This design was run with a modified .lib file in place of the original IHP SG13G2 PDK's. Gate delays, capacitances and power were changed (see the excerpt below), so these are not the results of the original IHP SG13G2. The PDK's .lef, .gds and wire RC files are unchanged.

File: src/rtl/fetch_unit_if.sv
// rtl/fetch_unit_if.sv - fetch-to-core instruction handshake and redirect bus
//
// Ports (signals):
//   out_valid      fetch -> core  out_instr/out_pc hold a valid instruction
//   out_instr      fetch -> core  fetched instruction
//   out_pc         fetch -> core  address of out_instr
//   out_ready      core -> fetch  core accepts the instruction this cycle
//   redirect_valid core -> fetch  branch/jump request
//   redirect_pc    core -> fetch  new program counter
// Modports: master (fetch unit side), slave (core side).
interface fetch_unit_if #(
    parameter int ADDR_W  = 8,
    parameter int INSTR_W = 16
);
    logic               out_valid;
    logic [INSTR_W-1:0] out_instr;
    logic [ADDR_W-1:0]  out_pc;
    logic               out_ready;
    logic               redirect_valid;
    logic [ADDR_W-1:0]  redirect_pc;

    modport master (
        output out_valid,
        output out_instr,
        output out_pc,
        input  out_ready,
        input  redirect_valid,
        input  redirect_pc
    );

    modport slave (
        input  out_valid,
        input  out_instr,
        input  out_pc,
        output out_ready,
        output redirect_valid,
        output redirect_pc
    );
endinterface

File: src/rtl/fetch_unit.sv
// rtl/fetch_unit.sv - instruction fetch stage with PC, program memory, redirect and halt
//
// Ports:
//   clk        in   clock, all state updates on rising edge
//   rst_n      in   synchronous active-low reset
//   prog_we    in   program-memory write enable
//   prog_addr  in   program-memory write address
//   prog_data  in   program-memory write data
//   start      in   begin fetching from PC 0 (IDLE only)
//   halted     out  fetch unit has stopped on a HALT opcode
//   bus        fetch_unit_if.master: out_valid/out_instr/out_pc/out_ready,
//              redirect_valid/redirect_pc
module fetch_unit #(
    parameter int         ADDR_W  = 8,
    parameter int         INSTR_W = 16,
    parameter logic [3:0] HALT_OP = 4'hF
) (
    input  logic               clk,
    input  logic               rst_n,
    input  logic               prog_we,
    input  logic [ADDR_W-1:0]  prog_addr,
    input  logic [INSTR_W-1:0] prog_data,
    input  logic               start,
    output logic               halted,
    fetch_unit_if.master       bus
);
    localparam int DEPTH = 1 << ADDR_W;

    typedef enum logic [1:0] {
        IDLE = 2'd0,
        RUN  = 2'd1,
        HALT = 2'd2
    } state_t;

    state_t state;
    state_t state_next;

    logic [INSTR_W-1:0] mem [DEPTH];
    logic [ADDR_W-1:0]  pc;
    logic [INSTR_W-1:0] fetch_instr;
    logic               fetch_is_halt;

    logic               do_redirect;
    logic               do_load;

    logic               out_valid_q;
    logic [INSTR_W-1:0] out_instr_q;
    logic [ADDR_W-1:0]  out_pc_q;

    // Program memory: no reset so the program survives a core reset.
    // Reads are combinational, so a same-cycle write is seen only next cycle.
    always_ff @(posedge clk) begin
        if (prog_we) begin
            mem[prog_addr] <= prog_data;
        end
    end

    assign fetch_instr   = mem[pc];
    assign fetch_is_halt = (fetch_instr[INSTR_W-1 -: 4] == HALT_OP);

    // State register
    always_ff @(posedge clk) begin
        if (!rst_n) begin
            state <= IDLE;
        end else begin
            state <= state_next;
        end
    end

    // Next-state logic
    always_comb begin
        state_next = state;
        case (state)
            IDLE: if (start) state_next = RUN;
            RUN:  if (do_load && fetch_is_halt) state_next = HALT;
            HALT: state_next = HALT;
            default: state_next = IDLE;
        endcase
    end

    // Output / control decode. Redirect outranks both a load and a halt.
    always_comb begin
        do_redirect = 1'b0;
        do_load     = 1'b0;
        halted      = 1'b0;
        case (state)
            RUN: begin
                do_redirect = bus.redirect_valid;
                do_load     = !bus.redirect_valid && (!out_valid_q || bus.out_ready);
            end
            HALT: halted = 1'b1;
            default: ;
        endcase
    end

    // Program counter and output register
    always_ff @(posedge clk) begin
        if (!rst_n) begin
            pc          <= '0;
            out_valid_q <= 1'b0;
            out_instr_q <= '0;
            out_pc_q    <= '0;
        end else if (do_redirect) begin
            pc          <= bus.redirect_pc;
            out_valid_q <= 1'b0;
        end else if (do_load) begin
            out_valid_q <= 1'b1;
            out_instr_q <= fetch_instr;
            out_pc_q    <= pc;
            // The halt instruction keeps pc pointing at itself.
            if (!fetch_is_halt) begin
                pc <= pc + ADDR_W'(1);
            end
        end else if (out_valid_q && bus.out_ready) begin
            out_valid_q <= 1'b0;
        end
    end

    assign bus.out_valid = out_valid_q;
    assign bus.out_instr = out_instr_q;
    assign bus.out_pc    = out_pc_q;
endmodule

File: src/flat_wrapper.sv
// flat-port wrapper written by rule: the top's interface ports become plain ports
module fetch_unit_flat 
#(
    parameter int         ADDR_W  = 8,
    parameter int         INSTR_W = 16,
    parameter logic [3:0] HALT_OP = 4'hF
)
  (clk, rst_n, prog_we, prog_addr, prog_data, start, halted, bus_out_valid, bus_out_instr, bus_out_pc, bus_out_ready, bus_redirect_valid, bus_redirect_pc);
  fetch_unit_if #(.ADDR_W(ADDR_W), .INSTR_W(INSTR_W)) bus_i ();
  input  logic clk;
  input  logic rst_n;
  input  logic prog_we;
  input  logic [ADDR_W-1:0] prog_addr;
  input  logic [INSTR_W-1:0] prog_data;
  input  logic start;
  output logic halted;
  output wire logic [$bits(bus_i.out_valid)-1:0] bus_out_valid;
  output wire logic [$bits(bus_i.out_instr)-1:0] bus_out_instr;
  output wire logic [$bits(bus_i.out_pc)-1:0] bus_out_pc;
  input wire logic [$bits(bus_i.out_ready)-1:0] bus_out_ready;
  input wire logic [$bits(bus_i.redirect_valid)-1:0] bus_redirect_valid;
  input wire logic [$bits(bus_i.redirect_pc)-1:0] bus_redirect_pc;
  assign bus_out_valid = bus_i.out_valid;
  assign bus_out_instr = bus_i.out_instr;
  assign bus_out_pc = bus_i.out_pc;
  assign bus_i.out_ready = bus_out_ready;
  assign bus_i.redirect_valid = bus_redirect_valid;
  assign bus_i.redirect_pc = bus_redirect_pc;
  fetch_unit #(.ADDR_W(ADDR_W), .INSTR_W(INSTR_W), .HALT_OP(HALT_OP)) u_core (.clk(clk), .rst_n(rst_n), .prog_we(prog_we), .prog_addr(prog_addr), .prog_data(prog_data), .start(start), .halted(halted), .bus(bus_i));
endmodule
File: config.mk
export PLATFORM = ihp-sg13g2
export DESIGN_NAME = fetch_unit_flat
export DESIGN_NICKNAME = d
export VERILOG_FILES = /design/src/rtl/fetch_unit_if.sv /design/src/rtl/fetch_unit.sv /design/src/flat_wrapper.sv
export SDC_FILE = /design/constraint.sdc
export NUM_CORES = 2
export LEC_CHECK = 0
export CORE_ASPECT_RATIO = 1.2
export CORE_MARGIN = 17
export CORE_UTILIZATION = 60
export CTS_BUF_LIST = sg13g2_buf_2
export CTS_CLUSTER_DIAMETER = 50
export DETAILED_ROUTE_END_ITERATION = 10
export DONT_BUFFER_PORTS = 1
export LIB_FILES = /design/modified/sg13g2_stdcell_typ_1p20V_25C.lib
export MAX_ROUTING_LAYER = Metal4
export PLACE_DENSITY = 0.8
export SLEW_MARGIN = 15
export SYNTH_ARGS = -nofsm -noshare
export SYNTH_HDL_FRONTEND = slang
export SYNTH_SLANG_ARGS = --single-unit
File: constraint.sdc
create_clock -name clk -period 3.5 [get_ports clk]
set_clock_uncertainty 0.15 [all_clocks]
set_input_delay 0.35 -clock clk [delete_from_list [all_inputs] [get_ports clk]]
set_output_delay 0.35 -clock clk [all_outputs]
set_load 0.1 [all_outputs]
File: ihp-sg13g2_excerpts/config.mk
# Excerpt of ihp-sg13g2/config.mk
# A value set with ?= is a default, which the design's own settings replace.
export DONT_USE_CELLS += \
sg13g2_lgcp_1 \
sg13g2_sighold \
sg13g2_slgcp_1 \
sg13g2_dfrbp_2
export IO_PLACER_V ?= Metal2
export IO_PLACER_H ?= Metal3
export MIN_ROUTING_LAYER    ?= Metal2
export MAX_ROUTING_LAYER    ?= Metal5
File: ihp-sg13g2_excerpts/tech.lef
# Excerpt of ihp-sg13g2/lef/sg13g2_tech.lef
LAYER Metal1
  TYPE ROUTING ;
  DIRECTION HORIZONTAL ;
  PITCH 0.42 ;
  WIDTH 0.16 ;
END Metal1
LAYER Metal2
  TYPE ROUTING ;
  DIRECTION VERTICAL ;
  PITCH 0.48 ;
  WIDTH 0.20 ;
END Metal2
LAYER Metal3
  TYPE ROUTING ;
  DIRECTION HORIZONTAL ;
  PITCH 0.42 ;
  WIDTH 0.20 ;
END Metal3
LAYER Metal4
  TYPE ROUTING ;
  DIRECTION VERTICAL ;
  PITCH 0.48 ;
  WIDTH 0.20 ;
END Metal4
LAYER Metal5
  TYPE ROUTING ;
  DIRECTION HORIZONTAL ;
  PITCH 0.42 ;
  WIDTH 0.20 ;
END Metal5
# Excerpt of ihp-sg13g2/lef/sg13g2_stdcell.lef
SITE CoreSite
  CLASS CORE ;
  SIZE 0.48 BY 3.78 ;
END CoreSite
File: ihp-sg13g2_excerpts/setRC.tcl
# Excerpt of ihp-sg13g2/setRC.tcl
# kohm/um and pF/um, for estimates until the routed wires are extracted.
set_layer_rc -layer Metal2 -resistance 2.53519E-03 -capacitance 1.69121E-04
set_layer_rc -layer Metal3 -resistance 1.54329E-03 -capacitance 1.82832E-04
set_layer_rc -layer Metal4 -resistance 6.31424E-04 -capacitance 1.66454E-04
set_layer_rc -layer Metal5 -resistance 6.84051E-04 -capacitance 8.57431E-05
set_wire_rc -signal -resistance 2.07259E-03 -capacitance 1.73072E-04
set_wire_rc -clock -resistance 2.48603E-03 -capacitance 1.44812E-04
File: ihp-sg13g2_excerpts/modified/cells.lib
/* Modified .lib (not the original IHP SG13G2 values) */
/* An excerpt, not the whole library; the values are the modified ones that the flow read. It holds,
   for a selection of cell families, the type with the most instances after synthesis. Some cells of
   the worst setup path after synthesis are included. Some of that path's arcs have their delay
   table, with only the index points near the path's slews and loads. The other tables are samples,
   cut to their first index points. Other cells, attributes and tables are omitted. */
/* /design/modified/sg13g2_stdcell_typ_1p20V_25C.lib (modified) */
library (sg13g2_stdcell_typ_1p20V_25C) {
  delay_model : table_lookup;
  capacitive_load_unit (1,pf);
  leakage_power_unit : "1pW";
  time_unit : "1ns";
  voltage_unit : "1V";
  nom_voltage : 1.2;
  power_lut_template (POWER_7x7ds1) {
    variable_1 : input_transition_time;
    variable_2 : total_output_net_capacitance;
  }
  lu_table_template (TIMING_DELAY_7x7ds1) {
    variable_1 : input_net_transition;
    variable_2 : total_output_net_capacitance;
  }
  power_lut_template (passive_POWER_7x1ds1) {
    variable_1 : input_transition_time;
  }
  cell (sg13g2_a21oi_1) {
    area : 9.072;
    cell_leakage_power : 66.3967;
    pin (Y) {
      direction : "output";
      function : "!((A1*A2)+B1)";
      max_capacitance : 0.3;
      timing () {
        related_pin : "A2";
        timing_sense : negative_unate;
        timing_type : combinational;
        cell_rise (TIMING_DELAY_7x7ds1) {
          index_1 ("0.0186, 0.0966");
          index_2 ("0.001, 0.0234");
          values ( \
            "0.0631873, 0.214419", \
            "0.0955932, 0.252583" \
          );
        }
      }
    }
    pin (A1) {
      direction : "input";
      capacitance : 0.0037674;
      rise_capacitance : 0.0037324;
      fall_capacitance : 0.0038024;
    }
    pin (A2) {
      direction : "input";
      capacitance : 0.00381186;
      rise_capacitance : 0.00386977;
      fall_capacitance : 0.00375395;
    }
    pin (B1) {
      direction : "input";
      capacitance : 0.00359786;
      rise_capacitance : 0.003686;
      fall_capacitance : 0.00350974;
    }
  }
  cell (sg13g2_and2_1) {
    area : 9.072;
    cell_leakage_power : 103.208;
    pin (X) {
      direction : "output";
      function : "(A*B)";
      max_capacitance : 0.3;
      timing () {
        related_pin : "A";
        timing_sense : positive_unate;
        timing_type : combinational;
        cell_rise (TIMING_DELAY_7x7ds1) {
          index_1 ("0.0186, 0.0966, 0.174");
          index_2 ("0.001, 0.0234, 0.039");
          values ( \
            "0.0490601, 0.0999607, 0.132301", \
            "0.0728805, 0.124501, 0.156785", \
            "0.0885121, 0.140744, 0.173196" \
          );
        }
      }
    }
    pin (A) {
      direction : "input";
      capacitance : 0.0029748;
      rise_capacitance : 0.00297691;
      fall_capacitance : 0.00297267;
    }
    pin (B) {
      direction : "input";
      capacitance : 0.00296726;
      rise_capacitance : 0.00302971;
      fall_capacitance : 0.00290481;
    }
  }
  cell (sg13g2_buf_1) {
    area : 7.2576;
    cell_leakage_power : 49.6426;
    pin (X) {
      direction : "output";
      function : "A";
      max_capacitance : 0.3;
      internal_power () {
        related_pin : "A";
        rise_power (POWER_7x7ds1) {
          index_1 ("0.0186, 0.0966");
          index_2 ("0.001, 0.0234, 0.039");
          values ( \
            "0.00588585, 0.00630815, 0.00629731", \
            "0.00560634, 0.00595248, 0.00603159" \
          );
        }
      }
    }
    pin (A) {
      direction : "input";
      capacitance : 0.00316875;
      rise_capacitance : 0.00320982;
      fall_capacitance : 0.00312767;
    }
  }
  cell (sg13g2_buf_16) {
    area : 45.36;
    pin (X) {
      direction : "output";
      function : "A";
      max_capacitance : 4.8;
      timing () {
        related_pin : "A";
        timing_sense : positive_unate;
        timing_type : combinational;
        cell_rise (TIMING_DELAY_7x7ds1) {
          index_1 ("0.0186, 0.0966, 0.174");
          index_2 ("0.001, 0.3744");
          values ( \
            "0.0402981, 0.0935582", \
            "0.0673992, 0.121519", \
            "0.0849787, 0.14055" \
          );
        }
      }
    }
    pin (A) {
      direction : "input";
      capacitance : 0.0238699;
      rise_capacitance : 0.0242701;
      fall_capacitance : 0.0234696;
    }
  }
  cell (sg13g2_buf_4) {
    area : 14.5152;
    pin (X) {
      direction : "output";
      function : "A";
      max_capacitance : 1.2;
      timing () {
        related_pin : "A";
        timing_sense : positive_unate;
        timing_type : combinational;
        cell_rise (TIMING_DELAY_7x7ds1) {
          index_1 ("0.0186, 0.0966");
          index_2 ("0.001, 0.0936, 0.156");
          values ( \
            "0.0510211, 0.10546, 0.137156", \
            "0.0810446, 0.136335, 0.167866" \
          );
        }
      }
    }
    pin (A) {
      direction : "input";
      capacitance : 0.00518301;
      rise_capacitance : 0.00540288;
      fall_capacitance : 0.00496315;
    }
  }
  cell (sg13g2_dfrbpq_1) {
    area : 48.9888;
    cell_leakage_power : 234.837;
    pin (Q) {
      direction : "output";
      function : "IQ";
      max_capacitance : 0.3;
      timing () {
        related_pin : "CLK";
        timing_sense : non_unate;
        timing_type : rising_edge;
        cell_rise (TIMING_DELAY_7x7ds1) {
          index_1 ("0.0186, 0.0966");
          index_2 ("0.0234, 0.039");
          values ( \
            "0.181676, 0.217195", \
            "0.212956, 0.24857" \
          );
        }
      }
    }
    pin (CLK) {
      direction : "input";
      capacitance : 0.00312974;
      rise_capacitance : 0.00335537;
      fall_capacitance : 0.0028665;
      internal_power () {
        rise_power (passive_POWER_7x1ds1) {
          index_1 ("0.0186, 0.0966, 0.174");
          values ( \
            "0.0112677, 0.0108737, 0.0109006" \
          );
        }
      }
    }
    pin (D) {
      direction : "input";
      capacitance : 0.00160417;
      rise_capacitance : 0.00159277;
      fall_capacitance : 0.00161558;
    }
    pin (RESET_B) {
      direction : "input";
      capacitance : 0.00574793;
      rise_capacitance : 0.00575915;
      fall_capacitance : 0.00573857;
    }
    ff (IQ,IQN) {
      clear : "RESET_B'";
      clocked_on : "CLK";
      next_state : "D";
    }
  }
  cell (sg13g2_inv_1) {
    area : 5.4432;
    cell_leakage_power : 31.5016;
    pin (Y) {
      direction : "output";
      function : "!(A)";
      max_capacitance : 0.3;
      timing () {
        related_pin : "A";
        timing_sense : negative_unate;
        timing_type : combinational;
        cell_rise (TIMING_DELAY_7x7ds1) {
          index_1 ("0.0186, 0.0966, 0.174");
          index_2 ("0.001, 0.0234");
          values ( \
            "0.0207703, 0.0857459", \
            "0.0402317, 0.128653", \
            "0.0499539, 0.16264" \
          );
        }
      }
    }
    pin (A) {
      direction : "input";
      capacitance : 0.00335492;
      rise_capacitance : 0.00341546;
      fall_capacitance : 0.00329438;
    }
  }
  cell (sg13g2_mux2_1) {
    area : 18.144;
    cell_leakage_power : 145.34;
    pin (X) {
      direction : "output";
      function : "(!S*A0)+(S*A1)";
      max_capacitance : 0.3;
      internal_power () {
        related_pin : "S";
        rise_power (POWER_7x7ds1) {
          index_1 ("0.0186, 0.0966");
          index_2 ("0.001, 0.0234");
          values ( \
            "0.00980291, 0.010214", \
            "0.00970426, 0.0100945" \
          );
        }
      }
    }
    pin (A0) {
      direction : "input";
      capacitance : 0.00408741;
      rise_capacitance : 0.00414982;
      fall_capacitance : 0.00402498;
    }
    pin (A1) {
      direction : "input";
      capacitance : 0.00424038;
      rise_capacitance : 0.00430254;
      fall_capacitance : 0.00417821;
    }
    pin (S) {
      direction : "input";
      capacitance : 0.00742396;
      rise_capacitance : 0.00749199;
      fall_capacitance : 0.00735592;
    }
  }
  cell (sg13g2_mux4_1) {
    area : 38.1024;
    pin (X) {
      direction : "output";
      function : "(A0*(!S0*!S1))+(A1*(S0*!S1))+(A2*(!S0*S1))+(A3*(S0*S1))";
      max_capacitance : 0.3;
      timing () {
        related_pin : "A3";
        timing_sense : positive_unate;
        timing_type : combinational;
        cell_fall (TIMING_DELAY_7x7ds1) {
          index_1 ("0.0186, 0.0966");
          index_2 ("0.001, 0.0234");
          values ( \
            "0.101271, 0.149029", \
            "0.119315, 0.166989" \
          );
        }
      }
    }
    pin (A0) {
      direction : "input";
      capacitance : 0.00409013;
      rise_capacitance : 0.00415404;
      fall_capacitance : 0.00402621;
    }
    pin (A1) {
      direction : "input";
      capacitance : 0.00405682;
      rise_capacitance : 0.00411681;
      fall_capacitance : 0.00399684;
    }
    pin (A2) {
      direction : "input";
      capacitance : 0.00408814;
      rise_capacitance : 0.00414952;
      fall_capacitance : 0.00402677;
    }
    pin (A3) {
      direction : "input";
      capacitance : 0.00417893;
      rise_capacitance : 0.00423858;
      fall_capacitance : 0.00411926;
    }
    pin (S0) {
      direction : "input";
      capacitance : 0.0121257;
      rise_capacitance : 0.0144511;
      fall_capacitance : 0.00980034;
    }
    pin (S1) {
      direction : "input";
      capacitance : 0.00737653;
      rise_capacitance : 0.00745775;
      fall_capacitance : 0.00729532;
    }
  }
  cell (sg13g2_nand2_1) {
    area : 7.2576;
    cell_leakage_power : 68.2463;
    pin (Y) {
      direction : "output";
      function : "!(A*B)";
      max_capacitance : 0.3;
      timing () {
        related_pin : "A";
        timing_sense : negative_unate;
        timing_type : combinational;
        cell_rise (TIMING_DELAY_7x7ds1) {
          index_1 ("0.0186, 0.0966");
          index_2 ("0.001, 0.0234, 0.039");
          values ( \
            "0.0199918, 0.0764371, 0.114484", \
            "0.0384609, 0.113971, 0.153376" \
          );
        }
      }
    }
    pin (A) {
      direction : "input";
      capacitance : 0.00438661;
      rise_capacitance : 0.00445001;
      fall_capacitance : 0.00432321;
    }
    pin (B) {
      direction : "input";
      capacitance : 0.00452674;
      rise_capacitance : 0.00470597;
      fall_capacitance : 0.0043475;
    }
  }
  cell (sg13g2_nor2_1) {
    area : 7.2576;
    cell_leakage_power : 41.4618;
    pin (Y) {
      direction : "output";
      function : "!(A+B)";
      max_capacitance : 0.3;
      timing () {
        related_pin : "B";
        timing_sense : negative_unate;
        timing_type : combinational;
        cell_fall (TIMING_DELAY_7x7ds1) {
          index_1 ("0.0186, 0.0966");
          index_2 ("0.001, 0.0234, 0.039");
          values ( \
            "0.0186479, 0.0626795, 0.0919794", \
            "0.036717, 0.101814, 0.133612" \
          );
        }
      }
    }
    pin (A) {
      direction : "input";
      capacitance : 0.00319271;
      rise_capacitance : 0.00316279;
      fall_capacitance : 0.00322264;
    }
    pin (B) {
      direction : "input";
      capacitance : 0.00306501;
      rise_capacitance : 0.00314241;
      fall_capacitance : 0.00298761;
    }
  }
  cell (sg13g2_o21ai_1) {
    area : 9.072;
    cell_leakage_power : 93.7136;
    pin (Y) {
      direction : "output";
      function : "!((A1+A2)*B1)";
      max_capacitance : 0.3;
      timing () {
        related_pin : "A1";
        timing_sense : negative_unate;
        timing_type : combinational;
        cell_rise (TIMING_DELAY_7x7ds1) {
          index_1 ("0.0186, 0.0966");
          index_2 ("0.001, 0.0234, 0.039");
          values ( \
            "0.0421101, 0.140885, 0.20852", \
            "0.0600694, 0.1613, 0.229113" \
          );
        }
      }
    }
    pin (A1) {
      direction : "input";
      capacitance : 0.00445045;
      rise_capacitance : 0.00457272;
      fall_capacitance : 0.00432817;
    }
    pin (A2) {
      direction : "input";
      capacitance : 0.00440959;
      rise_capacitance : 0.00465635;
      fall_capacitance : 0.00416283;
    }
    pin (B1) {
      direction : "input";
      capacitance : 0.00423671;
      rise_capacitance : 0.0043555;
      fall_capacitance : 0.00411792;
    }
  }
  cell (sg13g2_or2_1) {
    area : 9.072;
    cell_leakage_power : 50.5538;
    pin (X) {
      direction : "output";
      function : "(A+B)";
      max_capacitance : 0.3;
      timing () {
        related_pin : "A";
        timing_sense : positive_unate;
        timing_type : combinational;
        cell_rise (TIMING_DELAY_7x7ds1) {
          index_1 ("0.0186, 0.0966");
          index_2 ("0.001, 0.0234");
          values ( \
            "0.0462207, 0.10032", \
            "0.0766949, 0.131223" \
          );
        }
      }
    }
    pin (A) {
      direction : "input";
      capacitance : 0.00278969;
      rise_capacitance : 0.00277901;
      fall_capacitance : 0.00280035;
    }
    pin (B) {
      direction : "input";
      capacitance : 0.00259575;
      rise_capacitance : 0.00265432;
      fall_capacitance : 0.00253716;
    }
  }
  cell (sg13g2_tiehi) {
    area : 7.2576;
    cell_leakage_power : 27.2911;
    pin (L_HI) {
      direction : "output";
      function : "1";
    }
  }
}
Results with the modified .lib:
Cells and area after synthesis, for the excerpt's cell types
instances and area
  cell                           number  total area (um^2)
  mux2_1                         4203    76259.2
  dfrbpq_1                       4139    202764.6
  mux4_1                         1234    47018.4
  buf_1                          909     6597.2
  nor2_1                         268     1945.0
  nand2_1                        199     1444.3
  buf_4                          115     1669.2
  a21oi_1                        99      898.1
  o21ai_1                        79      716.7
  and2_1                         50      453.6
  buf_16                         32      1451.5
  inv_1                          9       49.0
  or2_1                          7       63.5
  tiehi                          1       7.3
  types not in the excerpt (24)  625     6902.3
  total                          11969   348239.9

Slew, load and delay along the worst setup path after synthesis
No wires, ideal clock.

launch
  path type = flip-flop to flip-flop
  launch clock arrival = 0.0000 ns

arcs
  cell      pins    edges       input transition (ns)  output load (pF)  arc delay (ns)  arrival at the output (ns)
  dfrbpq_1  CLK->Q  rise->rise  0.0000                 0.0243            0.1762          0.1762
  buf_16    A->X    rise->rise  0.0874                 0.0972            0.0781          0.2543
  buf_16    A->X    rise->rise  0.0292                 0.1572            0.0663          0.3206
  buf_16    A->X    rise->rise  0.0380                 0.1473            0.0680          0.3886
  buf_16    A->X    rise->rise  0.0365                 0.1213            0.0637          0.4524
  buf_8     A->X    rise->rise  0.0320                 0.0666            0.0634          0.5158
  buf_8     A->X    rise->rise  0.0335                 0.0760            0.0666          0.5824
  buf_4     A->X    rise->rise  0.0368                 0.0514            0.0878          0.6702
  buf_8     A->X    rise->rise  0.0485                 0.0563            0.0663          0.7365
  buf_4     A->X    rise->rise  0.0304                 0.1174            0.1222          0.8587
  buf_4     A->X    rise->rise  0.0941                 0.1445            0.1611          1.0198
  mux4_1    S0->X   rise->fall  0.1138                 0.0041            0.1482          1.1680
  mux4_1    A3->X   fall->fall  0.0250                 0.0041            0.1094          1.2774
  mux4_1    A3->X   fall->fall  0.0264                 0.0041            0.1097          1.3872
  mux4_1    A3->X   fall->fall  0.0298                 0.0038            0.1097          1.4969
  a21oi_1   A2->Y   fall->rise  0.0291                 0.0031            0.0821          1.5790
  nor2_1    B->Y    rise->fall  0.0634                 0.0016            0.0306          1.6096

end of the path
  arrival time = 1.6096 ns
  required time = 3.2511 ns
  path slack = 1.6415 ns

Results with the modified .lib:
==> flow_summary_export.csv <==
group,metric,value,unit
routing,routed_via_density,6.45,
sta,final-setup-viol-count,0,
routing,wl_metal3,337000,um
sta,hold_viol,133,
routing,metal4_length,27100,um
grt,grt-busiest-layer,"Metal2",
floorplanning,initial_core_util,60.2,%
final_layout,final_cell_count_no_fill,17600,
final_layout,fin_area,389000,um2
hold_path,min_from,"prog_data[13]",
placement,dp.cells,16400,
routing,drt-initial-drc-count,7671,
worst_setup_path,crit_family,"buffers and inverters",
floorplanning,rows,220,
synth,synthTopCellsByArea,"dfrbpq_1 58%, mux2_1 22%, mux4_1 14%, buf_1 1.9%, buf_2 0.85%",
floorplanning,tap_cells,0,
clock_tree,cts_tree,"built",
synth,netlist_area,348000,um2
routing,dr.pass1.iters,5,
clock_tree,clkSinkCount,4139,
routing,avgRoutedWirePerCell,43.0,um
routing,drc,0,
routing,drt-metal2-wl,394000,um
sta,slew_viol_final,0,
routing,wirelength,758000,um
worst_setup_path,crit_chain,"buf_8, buf_4, buf_2, buf_4, mux2_1, a221oi_1, a21oi_1, a221oi_1, a21oi_2, nor4_2, nor4_2, buf_1, nand3_1, o21ai_1, dlygate4sd3_1, nor3_1, dlygate4sd3_1",
floorplanning,io_pins,64,
sta,period_needed,3370,ps
hold_path,hold_class,"input pin to flop",
clock_tree,insertion_delay,800,ps
pwr,powerDensity,241,nW/um2
worst_setup_path,cp_num_buf_inv,7,
placement,io_buffers,0,
pwr,p_leak,6740,nW
worst_setup_path,cp.required,4050,ps
sta,finalSetupTns,0,ps
grt,gr-usage-metal4,0.346,%
clock_tree,clock_path_buffers,4,
worst_setup_path,critPathMaxFanout,8,
final_layout,synthToLayoutAreaGrowth,11.8,%
run,cap_violations,0,
floorplanning,die-area,634000,um2
clock_tree,numCtsBuffers,694,
sta,tightest_slew,973,ps
grt,grt_pass1_vias,119000,
grt,grt_start_max_net_pins,172,
pwr,vdd_ir_drop_max,6.46,mV
routing,drtAntennaViolNets,0,
sta,fin_crit_sh,96.2,%
synth,synth_cell_type_count,38,
synth,yosysWarningCount,1,
grt,antenna_found_initial,29,
clock_tree,htreeDepth,7,
final_layout,fillers,24400,
grt,grt_util_metal3,23.5,%
status,outcome,"finished with violations",
synth,seq_area_frac_synth,58.2,%
status,failed_checks,"hold timing, fanout limit",
synth,syn_area_per_cell,29.1,um2
grt,use_metal2,35.5,%
worst_setup_path,cp-start-kind,"flop",
floorplanning,die_y,869,um
worst_setup_path,slowest_stage,"a221oi_1",
synth,synth.top_cells.by_count,"4203 x mux2_1, 4139 x dfrbpq_1, 1234 x mux4_1",
sta,rsz0062_at_grt,"no",
synth,yosysMostFrequentCell,"mux2_1",
grt,track_usage,20.1,%
routing,via_count,114000,
grt,grt-ovfl-total,0,
placement,place_hpwl,564000,um
synth,synth-main-ff-cell,"dfrbpq_1",
sta,maxClockFrequency,297,MHz
synth,synthDominantCellAreaShare,58.2,%
sta,holdWs,-262,ps
final_layout,regArea,203000,um2
final_layout,multi_input_area,131000,um2
sta,relSlewSlack,61.2,%
placement,place_congestion,0.641,
sta,drv_fanout,12,
placement,placedInstanceArea,378000,um2
grt,grt_pass1_wl,1060000,um
worst_setup_path,crit_arrival,3920,ps
worst_setup_path,cp_slowest_stage_delay,370,ps
clock_tree,clk_pin_slew,80,ps
synth,ys_ff_latch,4139,
final_layout,layout-drive-gt1-share,6.65,%
final_layout,fin_nets,17400,
clock_tree,cts-root-buf,"buf_2",
worst_setup_path,worstSetupEndpointType,"flop",
synth,synthCells,12000,
floorplanning,fp.dieW,729,um
floorplanning,coreArea,578000,um2
synth,synth_largest_area_cell,"dfrbpq_1",
worst_setup_path,crit_type,"flop to flop",
worst reg2reg max path, delay by kind of cell, from the launching register on:
family / cells / stage delay, ps
DFF: 1 / 250
and+or+nand+nor: 4 / 470
buffers and inverters: 7 / 1230
muxes: 1 / 140
AOI/OAI and AO/OA: 5 / 1020
layout make-up:
cell class	count	share of cell area (%)
flip-flops and latches	4139	52.1
multi-input cells	6375	33.7
tie cells	4139	7.72
repair buffers	1993	4.27
clock buffers	777	1.81
clock inverters	171	0.317
diodes	32	0.0447
inverters	13	0.0238
cell usage in the layout (no fill, tap or decap), types with 4 or more instances in the layout:
cell and instances:
or4_1 6, o21ai_1 79, dlygate4sd3_1 98, or2_1 7, nand3_1 31, a221oi_1 15, and3_1 5, nor3_1 30
mux4_1 1234, nand2_1 199, nor2b_1 26, nor2_1 268, buf_4 31, a22oi_1 39, nor4_2 4, tiehi 4139
antennanp 32, inv_4 42, nor2b_2 7, mux2_1 4203, buf_1 1619, nand4_1 10, inv_2 54, nand2b_1 35
inv_1 88, nor4_1 12, buf_2 982, dfrbpq_1 4138, a21oi_1 98, and2_1 50, buf_8 40
metrics by stage:
| step | total power [mW] | setup WS, ps | utilization (%) |
|---|---|---|---|
| finish | 93.8 | 134 | 67.4 |
| global route | 95.6 | 5.41 | 67.3 |
| CTS | 93.2 | 14.0 | 67.1 |
| detailed placement | 77.6 | 217 | 65.4 |
| global placement | 77.4 | 232 | 65.4 |
| floorplan | 75.9 | 1640 | - |
per-layer routing:
layer / part of all wire, % / up-vias
Metal1: - / 55400
Metal4: 3.6 / 0
Metal2: 52 / 55400
Metal5: 0 / -
Metal3: 44 / 2846
cells by family after synthesis:
| kind of cell | after synthesis | synth area share, % |
|---|---|---|
| AOI/OAI and AO/OA | 235 | 0.659 |
| buffers and inverters | 1454 | 4.06 |
| DFF | 4139 | 58.2 |
| and+or+nand+nor | 703 | 1.65 |
| muxes | 5437 | 35.4 |
| other | 1 | 0.00208 |
where the power goes:
part           internal, mW  switching (mW)  total, mW
combinational          4.11            3.89       8.00
sequential             67.7            1.08       68.8
clock                  4.94            12.1       17.0
total                  76.8            17.1       93.8
path summary, 6_finish.rpt:
kind | to | slack, ps | depth (start not counted)
setup / recovery | u_core.state[0] | 130 | 17
hold / removal | u_core.mem[1][13] | -260 | 1
setup reg to reg | u_core.state[0] | 130 | 17
hold reg to reg | u_core.mem[170][1] | 90 | 1
state kept, by name, indices dropped and copies added, names as in the netlist, named ones only:
register              cells
u_core.mem             4096
u_core.bus.out_instr     16
u_core.bus.out_pc         8
u_core.bus.out_valid      1
u_core.state              2
u_core.pc                 8
what timing repair did:
item,CTS,global route
setup endpoints to repair,0,9
gates resized for setup,0,5
hold endpoints to repair,1625,87
hold buffers,75,23
setup buffers,0,1
(Power assumes the default switching activity.)
